This design was run with modified .lib files in place of the original ASAP7 PDK's. Gate delays, capacitances and power were changed (see the excerpt below), so these are not the results of the original ASAP7. The PDK's .lef, .gds and wire RC files are unchanged.

[src/rtl/snake_move_scheduler.sv]
// Snake move scheduler: button sync/edge detect, IDLE/RUN/DEAD FSM, 2-entry direction queue, move timer.
// Optional macro SNAKE_SPEEDUP_EN: shorten the move period on each fruit eaten.
module snake_move_scheduler #(
  parameter int unsigned MOVE_PERIOD = 5_000_000,
  parameter int unsigned MIN_PERIOD  = 1_000_000,
  parameter int unsigned SPEED_STEP  = 250_000,
  parameter int unsigned DEAD_HOLD   = 50_000_000,
  parameter int unsigned CNT_W       = 26
) (
  input  logic       uclk,
  input  logic       rst,
  input  logic       BtnTop,
  input  logic       BtnBottom,
  input  logic       BtnLeft,
  input  logic       BtnRight,
  input  logic       comer,
  input  logic       game_reset,
  output logic       mover,
  output logic [2:0] accion,
  output logic [1:0] state,
  output logic [7:0] eat_count
);

  typedef enum logic [1:0] {ST_IDLE = 2'd0, ST_RUN = 2'd1, ST_DEAD = 2'd2} state_t;

  localparam logic [2:0] DIR_NONE  = 3'd0;
  localparam logic [2:0] DIR_UP    = 3'd1;
  localparam logic [2:0] DIR_DOWN  = 3'd2;
  localparam logic [2:0] DIR_LEFT  = 3'd3;
  localparam logic [2:0] DIR_RIGHT = 3'd4;

  localparam logic [CNT_W-1:0] MOVE_P  = CNT_W'(MOVE_PERIOD);
  localparam logic [CNT_W-1:0] MIN_P   = CNT_W'(MIN_PERIOD);
  localparam logic [CNT_W:0]   STEP_W  = (CNT_W+1)'(SPEED_STEP);
  localparam logic [CNT_W-1:0] HOLD_M1 = CNT_W'(DEAD_HOLD - 1);
  localparam logic [CNT_W-1:0] CNT_ONE = CNT_W'(1);

`ifdef SNAKE_SPEEDUP_EN
  localparam bit SPEEDUP_EN = 1'b1;
`else
  localparam bit SPEEDUP_EN = 1'b0;
`endif

  function automatic logic is_opposite(input logic [2:0] a, input logic [2:0] b);
    case (a)
      DIR_UP:    return b == DIR_DOWN;
      DIR_DOWN:  return b == DIR_UP;
      DIR_LEFT:  return b == DIR_RIGHT;
      DIR_RIGHT: return b == DIR_LEFT;
      default:   return 1'b0;
    endcase
  endfunction

  // Bit 3..0 = Top, Bottom, Left, Right
  logic [3:0]       sync1_q, sync2_q, sync3_q, rise_q;
  state_t           state_q;
  logic             mover_q, comer_q;
  logic [2:0]       accion_q, q0_q, q1_q;
  logic [1:0]       qcnt_q;
  logic [7:0]       eat_q;
  logic [CNT_W-1:0] period_q, tick_q, hold_q;

  logic [2:0]       cand_s, ref_s;
  logic             push_s, tick_hit_s, pop_s, comer_rise_s;
  logic [CNT_W:0]   period_wide_s;
  logic [CNT_W-1:0] period_dec_s;

  // Two-flop synchronizer, then a registered rising-edge detect per button
  always_ff @(posedge uclk) begin
    if (rst) begin
      sync1_q <= 4'd0;
      sync2_q <= 4'd0;
      sync3_q <= 4'd0;
      rise_q  <= 4'd0;
    end else begin
      sync1_q <= {BtnTop, BtnBottom, BtnLeft, BtnRight};
      sync2_q <= sync1_q;
      sync3_q <= sync2_q;
      rise_q  <= sync2_q & ~sync3_q;
    end
  end

  // Candidate selection, queue acceptance, tick compare and next speed-up period
  always_comb begin
    cand_s = DIR_NONE;
    if (rise_q[3])      cand_s = DIR_UP;
    else if (rise_q[2]) cand_s = DIR_DOWN;
    else if (rise_q[1]) cand_s = DIR_LEFT;
    else if (rise_q[0]) cand_s = DIR_RIGHT;
    else                cand_s = DIR_NONE;

    if (qcnt_q == 2'd2)      ref_s = q1_q;
    else if (qcnt_q == 2'd1) ref_s = q0_q;
    else                     ref_s = accion_q;

    push_s = (cand_s != DIR_NONE) && (qcnt_q != 2'd2) &&
             (cand_s != ref_s) && !is_opposite(cand_s, ref_s);
    tick_hit_s   = tick_q >= (period_q - CNT_ONE);
    pop_s        = tick_hit_s && (qcnt_q != 2'd0);
    comer_rise_s = comer & ~comer_q;

    period_wide_s = {1'b0, period_q} - STEP_W;
    if (period_wide_s[CNT_W] || (period_wide_s[CNT_W-1:0] < MIN_P)) period_dec_s = MIN_P;
    else                                                            period_dec_s = period_wide_s[CNT_W-1:0];
  end

  // Game-state FSM with queue, move timer, speed-up and registered outputs
  always_ff @(posedge uclk) begin
    if (rst) begin
      state_q  <= ST_IDLE;
      mover_q  <= 1'b0;
      accion_q <= DIR_NONE;
      eat_q    <= 8'd0;
      period_q <= MOVE_P;
      tick_q   <= '0;
      hold_q   <= '0;
      q0_q     <= DIR_NONE;
      q1_q     <= DIR_NONE;
      qcnt_q   <= 2'd0;
      comer_q  <= 1'b0;
    end else begin
      comer_q <= comer;
      mover_q <= 1'b0;
      case (state_q)
        ST_IDLE: begin
          if (cand_s != DIR_NONE) begin
            state_q  <= ST_RUN;
            accion_q <= cand_s;
            tick_q   <= '0;
            qcnt_q   <= 2'd0;
            eat_q    <= 8'd0;
          end
        end
        ST_RUN: begin
          if (game_reset) begin
            state_q  <= ST_DEAD;
            qcnt_q   <= 2'd0;
            accion_q <= DIR_NONE;
            period_q <= MOVE_P;
            tick_q   <= '0;
            hold_q   <= '0;
          end else begin
            if (tick_hit_s) begin
              tick_q  <= '0;
              mover_q <= 1'b1;
              if (pop_s) accion_q <= q0_q;
            end else begin
              tick_q <= tick_q + CNT_ONE;
            end
            // Push and pop together only happens with one entry queued
            if (pop_s && push_s) begin
              q0_q <= cand_s;
            end else if (pop_s) begin
              q0_q   <= q1_q;
              qcnt_q <= qcnt_q - 2'd1;
            end else if (push_s) begin
              if (qcnt_q == 2'd0) q0_q <= cand_s;
              else                q1_q <= cand_s;
              qcnt_q <= qcnt_q + 2'd1;
            end
            if (comer_rise_s) begin
              if (eat_q != 8'hFF) eat_q <= eat_q + 8'd1;
              if (SPEEDUP_EN) period_q <= period_dec_s;
            end
          end
        end
        ST_DEAD: begin
          if (hold_q >= HOLD_M1) begin
            state_q <= ST_IDLE;
            hold_q  <= '0;
          end else begin
            hold_q <= hold_q + CNT_ONE;
          end
        end
        default: begin
          state_q  <= ST_IDLE;
          accion_q <= DIR_NONE;
          qcnt_q   <= 2'd0;
        end
      endcase
    end
  end

  assign mover     = mover_q;
  assign accion    = accion_q;
  assign state     = state_q;
  assign eat_count = eat_q;

endmodule

[config.mk]
export PLATFORM = asap7
export DESIGN_NAME = snake_move_scheduler
export DESIGN_NICKNAME = d
export VERILOG_FILES = /design/src/rtl/snake_move_scheduler.sv
export SDC_FILE = /design/constraint.sdc
export NUM_CORES = 1
export LEC_CHECK = 0
export BUFFER_PORTS_ARGS = -buffer_cell BUFx4_ASAP7_75t_R
export CORE_MARGIN = 1.2
export CORE_UTILIZATION = 48
export CORNER = TC
export DETAILED_ROUTE_END_ITERATION = 6
export PLACE_DENSITY = 0.76
export SLEW_MARGIN = 25
export SYNTH_ARGS = -nofsm -noshare
export SYNTH_HDL_FRONTEND = slang
export SYNTH_SLANG_ARGS = --single-unit
export TC_NLDM_LIB_FILES = /design/modified/asap7sc7p5t_AO_RVT_TT_nldm_211120.lib /design/modified/asap7sc7p5t_INVBUF_RVT_TT_nldm_220122.lib /design/modified/asap7sc7p5t_OA_RVT_TT_nldm_211120.lib /design/modified/asap7sc7p5t_SIMPLE_RVT_TT_nldm_211120.lib /design/modified/asap7sc7p5t_SEQ_RVT_TT_nldm_220123.lib
[constraint.sdc]
# times in ps, capacitances in fF
create_clock -name uclk -period 540 [get_ports uclk]
set_input_delay 54 -clock uclk [delete_from_list [all_inputs] [get_ports uclk]]
set_output_delay 54 -clock uclk [all_outputs]
set_load 2 [all_outputs]
[asap7_excerpts/config.mk]
# From asap7/config.mk (excerpt)
# A value set with ?= is a default, which the design's own settings replace.
export DONT_USE_CELLS          = *x1p*_ASAP7* *xp*_ASAP7*
export DONT_USE_CELLS          += SDF* ICG*
export MIN_ROUTING_LAYER       ?= M2
export MIN_CLK_ROUTING_LAYER   ?= M4
export MAX_ROUTING_LAYER       ?= M7
[asap7_excerpts/tech.lef]
# From asap7/lef/asap7_tech_1x_201209.lef (excerpt)
LAYER M2
  TYPE ROUTING ;
  DIRECTION HORIZONTAL ;
  WIDTH 0.018 ;
  PITCH 0.045 0.036 ;
END M2
LAYER M3
  TYPE ROUTING ;
  DIRECTION VERTICAL ;
  PITCH 0.036 ;
  WIDTH 0.018 ;
END M3
LAYER M4
  TYPE ROUTING ;
  DIRECTION HORIZONTAL ;
  PITCH 0.048 ;
  WIDTH 0.024 ;
END M4
LAYER M5
  TYPE ROUTING ;
  DIRECTION VERTICAL ;
  PITCH 0.048 ;
  WIDTH 0.024 ;
END M5
LAYER M6
  TYPE ROUTING ;
  DIRECTION HORIZONTAL ;
  PITCH 0.064 ;
  WIDTH 0.032 ;
END M6
LAYER M7
  TYPE ROUTING ;
  DIRECTION VERTICAL ;
  PITCH 0.064 ;
  WIDTH 0.032 ;
  TYPE ROUTING ;
  DIRECTION VERTICAL ;
END M7
# From asap7/lef/asap7sc7p5t_28_R_1x_220121a.lef (excerpt)
SITE asap7sc7p5t
  CLASS CORE ;
  SIZE 0.054 BY 0.270 ;
END asap7sc7p5t
[asap7_excerpts/setRC.tcl]
# From asap7/setRC.tcl (excerpt)
# kohm/um and fF/um, for estimates until the routed wires are extracted.
set_layer_rc -layer M2 -resistance 4.62311E-02 -capacitance 1.84542E-01
set_layer_rc -layer M3 -resistance 3.63251E-02 -capacitance 1.53955E-01
set_layer_rc -layer M4 -resistance 2.03083E-02 -capacitance 1.89434E-01
set_layer_rc -layer M5 -resistance 1.93005E-02 -capacitance 1.71593E-01
set_layer_rc -layer M6 -resistance 1.18619E-02 -capacitance 1.76146E-01
set_layer_rc -layer M7 -resistance 1.25311E-02 -capacitance 1.47030E-01
set_wire_rc -signal -resistance 3.23151E-02 -capacitance 1.73323E-01
set_wire_rc -clock -resistance 5.13971E-02 -capacitance 1.44549E-01
[asap7_excerpts/modified/cells.lib]
/* modified .lib: these are not the original PDK's values */
/* An excerpt, not the whole library; the values are the modified ones that the flow read. Cells:
   for some kinds of gate, the type with the most total area after synthesis. It also covers part of
   the worst setup path after layout. Some of that path's arcs have their delay table, with only the
   index points near the path's slews and loads. Further tables are examples, with their first few
   index points only. All files have the units and conditions of the first. Other cells, attributes
   and tables are omitted. */
/* /design/modified/asap7sc7p5t_AO_RVT_TT_nldm_211120.lib (modified) */
library (asap7sc7p5t_AO_RVT_TT_nldm_211120) {
  delay_model : table_lookup;
  capacitive_load_unit (1,ff);
  leakage_power_unit : "1pW";
  time_unit : "1ps";
  voltage_unit : "1V";
  nom_voltage : 0.7;
  lu_table_template (delay_template_7x7_x1) {
    variable_1 : input_net_transition;
    variable_2 : total_output_net_capacitance;
  }
  cell (AO21x1_ASAP7_75t_R) {
    area : 0.08748;
    leakage_power () {
      value : 70.3731;
    }
    pin (Y) {
      direction : output;
      function : "(A1 * A2) + (B)";
      timing () {
        related_pin : "A1";
        timing_sense : positive_unate;
        timing_type : combinational;
        cell_rise (delay_template_7x7_x1) {
          index_1 ("5, 10");
          index_2 ("0.72, 1.44");
          values ( \
            "11.9482, 14.2934", \
            "12.7422, 15.0862" \
          );
        }
      }
    }
    pin (A1) {
      direction : input;
      capacitance : 0.522663;
    }
    pin (A2) {
      direction : input;
      capacitance : 0.535819;
    }
    pin (B) {
      direction : input;
      capacitance : 0.536493;
    }
  }
}
/* /design/modified/asap7sc7p5t_INVBUF_RVT_TT_nldm_220122.lib (modified) */
library (asap7sc7p5t_INVBUF_RVT_TT_nldm_211120) {
  lu_table_template (delay_template_7x7_x1) {
    variable_1 : input_net_transition;
    variable_2 : total_output_net_capacitance;
  }
  cell (BUFx2_ASAP7_75t_R) {
    area : 0.0729;
    leakage_power () {
      value : 92.7697;
    }
    pin (Y) {
      direction : output;
      function : "A";
      timing () {
        related_pin : "A";
        timing_sense : positive_unate;
        timing_type : combinational;
        cell_rise (delay_template_7x7_x1) {
          index_1 ("5, 10, 20");
          index_2 ("1.44, 2.88");
          values ( \
            "19.0244, 22.7491", \
            "21.0214, 24.6679", \
            "24.6505, 28.3217" \
          );
        }
      }
    }
    pin (A) {
      direction : input;
      capacitance : 0.448794;
    }
  }
  cell (INVx1_ASAP7_75t_R) {
    area : 0.04374;
    leakage_power () {
      value : 37.3459;
    }
    pin (Y) {
      direction : output;
      function : "!A";
      timing () {
        related_pin : "A";
        timing_sense : negative_unate;
        timing_type : combinational;
        cell_rise (delay_template_7x7_x1) {
          index_1 ("5, 10");
          index_2 ("0.72, 1.44, 2.88");
          values ( \
            "4.90408, 6.98729, 11.0586", \
            "6.17655, 8.24729, 12.2922" \
          );
        }
      }
    }
    pin (A) {
      direction : input;
      capacitance : 0.657124;
    }
  }
}
/* /design/modified/asap7sc7p5t_OA_RVT_TT_nldm_211120.lib (modified) */
library (asap7sc7p5t_OA_RVT_TT_nldm_211120) {
  lu_table_template (delay_template_7x7_x1) {
    variable_1 : input_net_transition;
    variable_2 : total_output_net_capacitance;
  }
  cell (OA211x2_ASAP7_75t_R) {
    area : 0.11664;
    leakage_power () {
      value : 76.0541;
    }
    pin (Y) {
      direction : output;
      function : "(A1 * B * C) + (A2 * B * C)";
      timing () {
        related_pin : "A1";
        timing_sense : positive_unate;
        timing_type : combinational;
        cell_rise (delay_template_7x7_x1) {
          index_1 ("5, 10, 20");
          index_2 ("1.44, 2.88, 5.76");
          values ( \
            "19.7974, 22.948, 28.2084", \
            "20.8577, 24.0124, 29.2665", \
            "23.1869, 26.3301, 31.5687" \
          );
        }
      }
    }
    pin (A1) {
      direction : input;
      capacitance : 0.488092;
    }
    pin (A2) {
      direction : input;
      capacitance : 0.516908;
    }
    pin (B) {
      direction : input;
      capacitance : 0.393812;
    }
    pin (C) {
      direction : input;
      capacitance : 0.404454;
    }
  }
}
/* /design/modified/asap7sc7p5t_SIMPLE_RVT_TT_nldm_211120.lib (modified) */
library (asap7sc7p5t_SIMPLE_RVT_TT_nldm_211120) {
  lu_table_template (delay_template_7x7_x1) {
    variable_1 : input_net_transition;
    variable_2 : total_output_net_capacitance;
  }
  power_lut_template (power_template_7x7_x1) {
    variable_1 : input_transition_time;
    variable_2 : total_output_net_capacitance;
  }
  cell (AND2x2_ASAP7_75t_R) {
    area : 0.08748;
    pin (Y) {
      direction : output;
      function : "(A * B)";
      timing () {
        related_pin : "B";
        timing_sense : positive_unate;
        timing_type : combinational;
        cell_rise (delay_template_7x7_x1) {
          index_1 ("10, 20, 40");
          index_2 ("1.44, 2.88, 5.76");
          values ( \
            "22.0941, 25.8798, 32.4638", \
            "25.2946, 29.0523, 35.6559", \
            "30.6449, 34.4945, 41.1741" \
          );
        }
      }
    }
    pin (A) {
      direction : input;
      capacitance : 0.372161;
    }
    pin (B) {
      direction : input;
      capacitance : 0.405268;
    }
  }
  cell (AND3x1_ASAP7_75t_R) {
    area : 0.08748;
    leakage_power () {
      value : 105.798;
    }
    pin (Y) {
      direction : output;
      function : "(A * B * C)";
      internal_power () {
        related_pin : "C";
        rise_power (power_template_7x7_x1) {
          index_1 ("5, 10");
          index_2 ("0.72, 1.44");
          values ( \
            "0.104803, 0.109375", \
            "0.101357, 0.105719" \
          );
        }
      }
    }
    pin (A) {
      direction : input;
      capacitance : 0.454111;
    }
    pin (B) {
      direction : input;
      capacitance : 0.425822;
    }
    pin (C) {
      direction : input;
      capacitance : 0.425263;
    }
  }
  cell (NAND2x1_ASAP7_75t_R) {
    area : 0.08748;
    leakage_power () {
      value : 83.0243;
    }
    pin (Y) {
      direction : output;
      function : "(!A) + (!B)";
      timing () {
        related_pin : "B";
        timing_sense : negative_unate;
        timing_type : combinational;
        cell_rise (delay_template_7x7_x1) {
          index_1 ("20, 40");
          index_2 ("0.72, 1.44");
          values ( \
            "16.1032, 20.3037", \
            "21.5088, 27.2399" \
          );
        }
      }
      internal_power () {
        related_pin : "B";
        rise_power (power_template_7x7_x1) {
          index_1 ("5, 10");
          index_2 ("0.72, 1.44, 2.88");
          values ( \
            "0.283087, 0.294348, 0.303468", \
            "0.27195, 0.280773, 0.290978" \
          );
        }
      }
    }
    pin (A) {
      direction : input;
      capacitance : 0.92087;
    }
    pin (B) {
      direction : input;
      capacitance : 0.921008;
    }
  }
  cell (NOR2x1_ASAP7_75t_R) {
    area : 0.08748;
    leakage_power () {
      value : 56.6233;
    }
    pin (Y) {
      direction : output;
      function : "(!A * !B)";
      timing () {
        related_pin : "A";
        timing_sense : negative_unate;
        timing_type : combinational;
        cell_rise (delay_template_7x7_x1) {
          index_1 ("5, 10, 20");
          index_2 ("0.72, 1.44, 2.88");
          values ( \
            "7.69181, 10.017, 14.5977", \
            "8.93795, 11.2815, 15.886", \
            "10.9165, 13.5242, 18.1535" \
          );
        }
      }
    }
    pin (A) {
      direction : input;
      capacitance : 0.971319;
    }
    pin (B) {
      direction : input;
      capacitance : 0.986665;
    }
  }
  cell (OR3x1_ASAP7_75t_R) {
    area : 0.08748;
    leakage_power () {
      value : 74.0899;
    }
    pin (Y) {
      direction : output;
      function : "(A) + (B) + (C)";
      timing () {
        related_pin : "C";
        timing_sense : positive_unate;
        timing_type : combinational;
        cell_fall (delay_template_7x7_x1) {
          index_1 ("20, 40, 80");
          index_2 ("1.44, 2.88, 5.76");
          values ( \
            "43.4429, 50.8499, 63.7199", \
            "48.097, 55.5553, 68.389", \
            "54.8904, 62.6076, 75.6644" \
          );
        }
      }
    }
    pin (A) {
      direction : input;
      capacitance : 0.461377;
    }
    pin (B) {
      direction : input;
      capacitance : 0.431388;
    }
    pin (C) {
      direction : input;
      capacitance : 0.431611;
    }
  }
  cell (OR4x1_ASAP7_75t_R) {
    area : 0.10206;
    pin (Y) {
      direction : output;
      function : "(A) + (B) + (C) + (D)";
      timing () {
        related_pin : "B";
        timing_sense : positive_unate;
        timing_type : combinational;
        cell_fall (delay_template_7x7_x1) {
          index_1 ("20, 40");
          index_2 ("2.88, 5.76, 11.52");
          values ( \
            "60.2482, 74.0549, 98.6901", \
            "66.0825, 79.8738, 104.454" \
          );
        }
      }
      timing () {
        related_pin : "C";
        timing_sense : positive_unate;
        timing_type : combinational;
        cell_fall (delay_template_7x7_x1) {
          index_1 ("10, 20, 40, 80");
          index_2 ("0.72, 1.44, 2.88");
          values ( \
            "46.2776, 51.366, 59.6245", \
            "48.8046, 53.912, 62.1481", \
            "53.6275, 58.7185, 66.9412", \
            "61.1309, 66.4492, 74.993" \
          );
        }
      }
    }
    pin (A) {
      direction : input;
      capacitance : 0.465016;
    }
    pin (B) {
      direction : input;
      capacitance : 0.430447;
    }
    pin (C) {
      direction : input;
      capacitance : 0.427266;
    }
    pin (D) {
      direction : input;
      capacitance : 0.442441;
    }
  }
  cell (XOR2x2_ASAP7_75t_R) {
    area : 0.16038;
    leakage_power () {
      value : 236.902;
    }
    pin (Y) {
      direction : output;
      function : "(A * !B) + (!A * B)";
      timing () {
        related_pin : "A";
        timing_sense : positive_unate;
        timing_type : combinational;
        when : "!B";
        cell_rise (delay_template_7x7_x1) {
          index_1 ("5, 10");
          index_2 ("1.44, 2.88, 5.76");
          values ( \
            "19.7097, 23.0524, 28.7812", \
            "20.7419, 24.0823, 29.811" \
          );
        }
      }
    }
    pin (A) {
      direction : input;
      capacitance : 0.976087;
    }
    pin (B) {
      direction : input;
      capacitance : 1.03035;
    }
  }
}
/* /design/modified/asap7sc7p5t_SEQ_RVT_TT_nldm_220123.lib (modified) */
library (asap7sc7p5t_SEQ_RVT_TT_nldm_220123) {
  lu_table_template (delay_template_7x7) {
    variable_1 : input_net_transition;
    variable_2 : total_output_net_capacitance;
  }
  power_lut_template (passive_power_template_7x1) {
    variable_1 : input_transition_time;
  }
  cell (DFFHQNx1_ASAP7_75t_R) {
    area : 0.2916;
    leakage_power () {
      value : 222.845;
    }
    pin (QN) {
      direction : output;
      function : "IQN";
      timing () {
        related_pin : "CLK";
        timing_sense : non_unate;
        timing_type : rising_edge;
        cell_fall (delay_template_7x7) {
          index_1 ("10, 20, 40, 80");
          index_2 ("5.76, 11.52, 23.04");
          values ( \
            "65.7988, 84.3627, 118.715", \
            "68.7457, 87.316, 121.663", \
            "73.8126, 92.3967, 126.734", \
            "80.7864, 99.3627, 133.7" \
          );
        }
      }
    }
    pin (CLK) {
      direction : input;
      capacitance : 0.441504;
      internal_power () {
        when : "(!D * !QN)";
        fall_power (passive_power_template_7x1) {
          index_1 ("5, 10");
          values ( \
            "0.820587, 0.815679" \
          );
        }
      }
    }
    pin (D) {
      direction : input;
      capacitance : 0.519704;
    }
    ff (IQN,IQNN) {
      clocked_on : "CLK";
      next_state : "!D";
    }
  }
}
# results with the modified .lib
Use of the excerpt's cells after synthesis

Instances and area:

| library cell     | count | total area (um^2) |
|---|---|---|
| DFFHQNx1         | 88    | 25.661 |
| AND3x1           | 41    | 3.587 |
| NAND2x1          | 40    | 3.499 |
| AND2x2           | 39    | 3.412 |
| OR3x1            | 34    | 2.974 |
| XOR2x2           | 18    | 2.887 |
| OA211x2          | 20    | 2.333 |
| NOR2x1           | 21    | 1.837 |
| INVx1            | 34    | 1.487 |
| OR4x1            | 14    | 1.429 |
| AO21x1           | 16    | 1.400 |
| BUFx2            | 14    | 1.021 |
| other types (19) | 107   | 13.093 |
| total            | 486   | 64.619 |

Cell delays on the worst setup path of the routed design

Loads are pin plus wire capacitance. Wire resistance can move a delay away from a plain table lookup.

Path kind: reg-to-reg
Clock arrival at the launching flip-flop: 70.9 ps

Arc by arc:

| library cell | pins    | transitions | input wire delay (ps) | input transition (ps) | load (fF) | arc delay (ps) |
|---|---|---|---|---|---|---|
| DFFHQNx1     | CLK->QN | rise->fall  | 0.0                   | 28.6                  | 6.76      | 73.9 |
| AND5x1       | D->Y    | fall->fall  | 0.2                   | 55.3                  | 2.50      | 46.5 |
| OR4x1        | B->Y    | fall->fall  | 0.4                   | 22.8                  | 3.76      | 65.1 |
| OR3x1        | C->Y    | fall->fall  | 0.2                   | 44.8                  | 2.60      | 54.7 |
| OR4x1        | C->Y    | fall->fall  | 0.4                   | 31.9                  | 2.72      | 63.9 |
| OR3x1        | C->Y    | fall->fall  | 0.3                   | 35.8                  | 2.39      | 52.0 |
| OR3x1        | C->Y    | fall->fall  | 0.1                   | 29.7                  | 1.59      | 46.4 |
| NAND2x1      | B->Y    | fall->rise  | 0.3                   | 23.2                  | 0.54      | 15.9 |
| AND2x2       | B->Y    | rise->rise  | 0.0                   | 23.8                  | 0.61      | 24.1 |

Data arrival time: 515.4 ps
Data required time: 604.3 ps
Setup slack: 88.9 ps

# results with the modified .lib
==> flow_summary.ini <==
[floorplan]
rows = 42
core_um2 = 131
die_h_um = 14.0
initial_core_util_pct = 49.3
die_x_um = 14.0
io_pins = 22
dieArea_um2 = 196

[synthesis]
syn_area_um2 = 64.6
netlist_top_cells_count = 88 x DFFHQNx1, 41 x AND3x1, 40 x NAND2x1, 39 x AND2x2
ys_warn_count = 1
yosysMostFrequentCell = DFFHQNx1
synth_cell_types = 31
synth.top_cell.area_share_pct = 39.7
async_flop_share_pct = 0
synth_cells = 486
ys_seq_elements = 88
yosys.area.top_type = DFFHQNx1
ys_top_cells_by_area = DFFHQNx1 40%, AND3x1 5.6%, NAND2x1 5.4%
ys_seq_area_share_pct = 39.7
syn-mean-instance-area_um2 = 0.133
synth_flop_cell = DFFHQNx1
synth_fp_nets = 494

[global_routing]
gr-total-overflow = 0
grt_pass1_vias = 3934
grt_pass1_wl_mm = 1.73
grt_max_degree = 27
gr-usage-all-layers_pct = 6.65

[routing]
drt_first_pass_iters = 4
drt_iter0_drc = 169
wl_m4_um = 72
wirelength_mm = 1.01
vias = 4157
drc = 0
wl_m2_um = 425
m3_length_um = 492
wire_per_inst_um = 1.71
postRouteAntennaNets = 0
routed_via_density = 7.03

[timing]
period_needed_ps = 451
finalCritPeriodShare_pct = 83.5
rsz0062_at_grt = false
fin_tns_setup_ps = 0
max_slew.worst_pin.slew_ps = 122
slew_headroom_pct = 61.8
setup_viol = 0
finalClockSkew_ps = 4.56
slew_viol_final = 0
max_freq_ghz = 2.22
hold_violations = 0

[clock_network]
insertion_delay_ps = 72
cts.sinks = 88
ctsResizeCount = 0
hold_buffers = 0
cts_max_level = 3
root_buffer = BUFx4
cts_tree = done
clockBufferDepth = 2
cts_setup_buffers = 0
numCtsBuffers = 9
path_clk_slew_ps = 29

[cells_and_area]
fin_cells = 591
nFillCells = 637
syn_to_final_growth_pct = 7.65
fin_util_pct = 53.1
antenna_cells = 0
layout.nets = 510
drive_above_1_share_pct = 33.3

[setup_path]
critPathMaxFanout = 10
slowest_stage = DFFHQNx1
worstPathArrival_ps = 515
cp_cell_sequence = AND5x1 > OR4x1 > OR3x1 > OR4x1 > OR3x1 > OR3x1 > NAND2x1 > AND2x2
start_kind = flip-flop
max_stage_delay_ps = 74
end_kind = flip-flop
critPathKind = reg -> reg
critPathTopFamily = simple AND/OR/NAND/NOR gates
crit_required_ps = 604
cp_num_buf_inv = 0
path_common_cell = OR3x1

[power_and_ir_drop]
pwr_density_cell_nw_per_um2 = 6550
p_leak_nw = 55.0
peakVddDrop_uv = 2480

[place]
port-buffer-count = 21
dp_hpwl_um = 741
place_congestion = 0.529
placed_cells = 575

[flow_run]
drv_cap = 0

[hold_path]
hold_class = in -> reg

[status]
status = finished, final reports clean
[worst reg2reg max path, stage delays in order, from the launching register on]
cell and delay (ps):
DFFHQNx1 74, AND5x1 47, OR4x1 66, OR3x1 55, OR4x1 64, OR3x1 52
OR3x1 47, NAND2x1 16, AND2x2 24
[stage by stage]
stage | area [um2] | worst slack, ps | hold slack, ps | total power [mW]
final | 69.6 | 88.9 | 11.2 | 0.455
after CTS | 69.6 | 90.9 | 8.88 | 0.458
after global routing | 69.6 | 76.5 | 5.45 | 0.465
after detailed placement | 68.0 | 89.0 | 42.1 | 0.343
after global placement | 68.0 | 95.7 | 42.2 | 0.342
after floorplan | 64.6 | 115 | 41.7 | 0.336
[kinds of logic after synthesis]
| group | after synthesis | share of synthesized area, % |
|---|---|---|
| AND/OR/NAND/NOR | 233 | 32.9 |
| XOR/XNOR | 28 | 6.95 |
| AO/OA/AOI/OAI | 86 | 16.2 |
| buffers and inverters | 51 | 4.24 |
| flip-flops | 88 | 39.7 |
[state kept, by name, summed over array words and instances (netlist names)]
signal     cells
mover          1
hold_q        26
sync3_q        4
q0_q           3
tick_q        23
q1_q           3
qcnt_q         2
eat_count      8
sync2_q        4
accion         3
state          2
rise_q         4
comer_q        1
sync1_q        4
[routing by layer]
metal / GRT usage, % / share of wire, % / vias to the layer above
M7: 0 / 0 / -
M6: 0 / 0 / 0
M5: 1.61 / 2.0 / 0
M4: 2.83 / 7.1 / 20
M3: 13.2 / 49 / 145
M2: 14.8 / 42 / 2262
M1: - / - / 1730
[cell usage in the layout (no fill, tap or decap), drive strengths merged, types with 16 or more instances in the layout]
| master | instances |
|---|---|
| DFFHQN | 88 |
| AND3 | 42 |
| NAND2 | 40 |
| AND2 | 39 |
| INV | 39 |
| OR3 | 34 |
| BUF | 33 |
| NOR2 | 21 |
| OR2 | 20 |
| OA211 | 20 |
| XOR2 | 18 |
| AO21 | 16 |
[worst paths after layout]
| kind | depth (start not counted) | to | slack [ps] | start |
|---|---|---|---|---|
| worst max-delay path | 8 | tick_q[22]$_SDFFE_PP0P_ | 89 | state[0]$_SDFFE_PP0P_ |
| worst min-delay path | 2 | sync1_q[3]$_SDFF_PP0_ | 11 | BtnTop |
| worst max register to register | 8 | tick_q[22]$_SDFFE_PP0P_ | 89 | state[0]$_SDFFE_PP0P_ |
| worst min register to register | 1 | sync3_q[1]$_SDFF_PP0_ | 40 | sync2_q[1]$_SDFF_PP0_ |
[where the power goes]
group	switching, mW	internal (mW)	total (mW)	leakage [nW]
sequential	0.00330	0.281	0.284	18.8
clock	0.0620	0.0629	0.125	1.22
combinational	0.0209	0.0256	0.0466	35.0
[final cells by class]
type                            instances  area (um2)  share of cell area [%]
Multi-Input combinational cell        347        36.2                    52.1
Clock inverter                          4       0.321                   0.461
Clock buffer                           12        1.22                    1.76
Sequential cell                        88        25.7                    36.9
Inverter                               35        1.55                    2.22
Timing Repair Buffer                   21        2.14                    3.08
Tap cell                               84        2.45                    3.52
(Power assumes the default switching activity.)
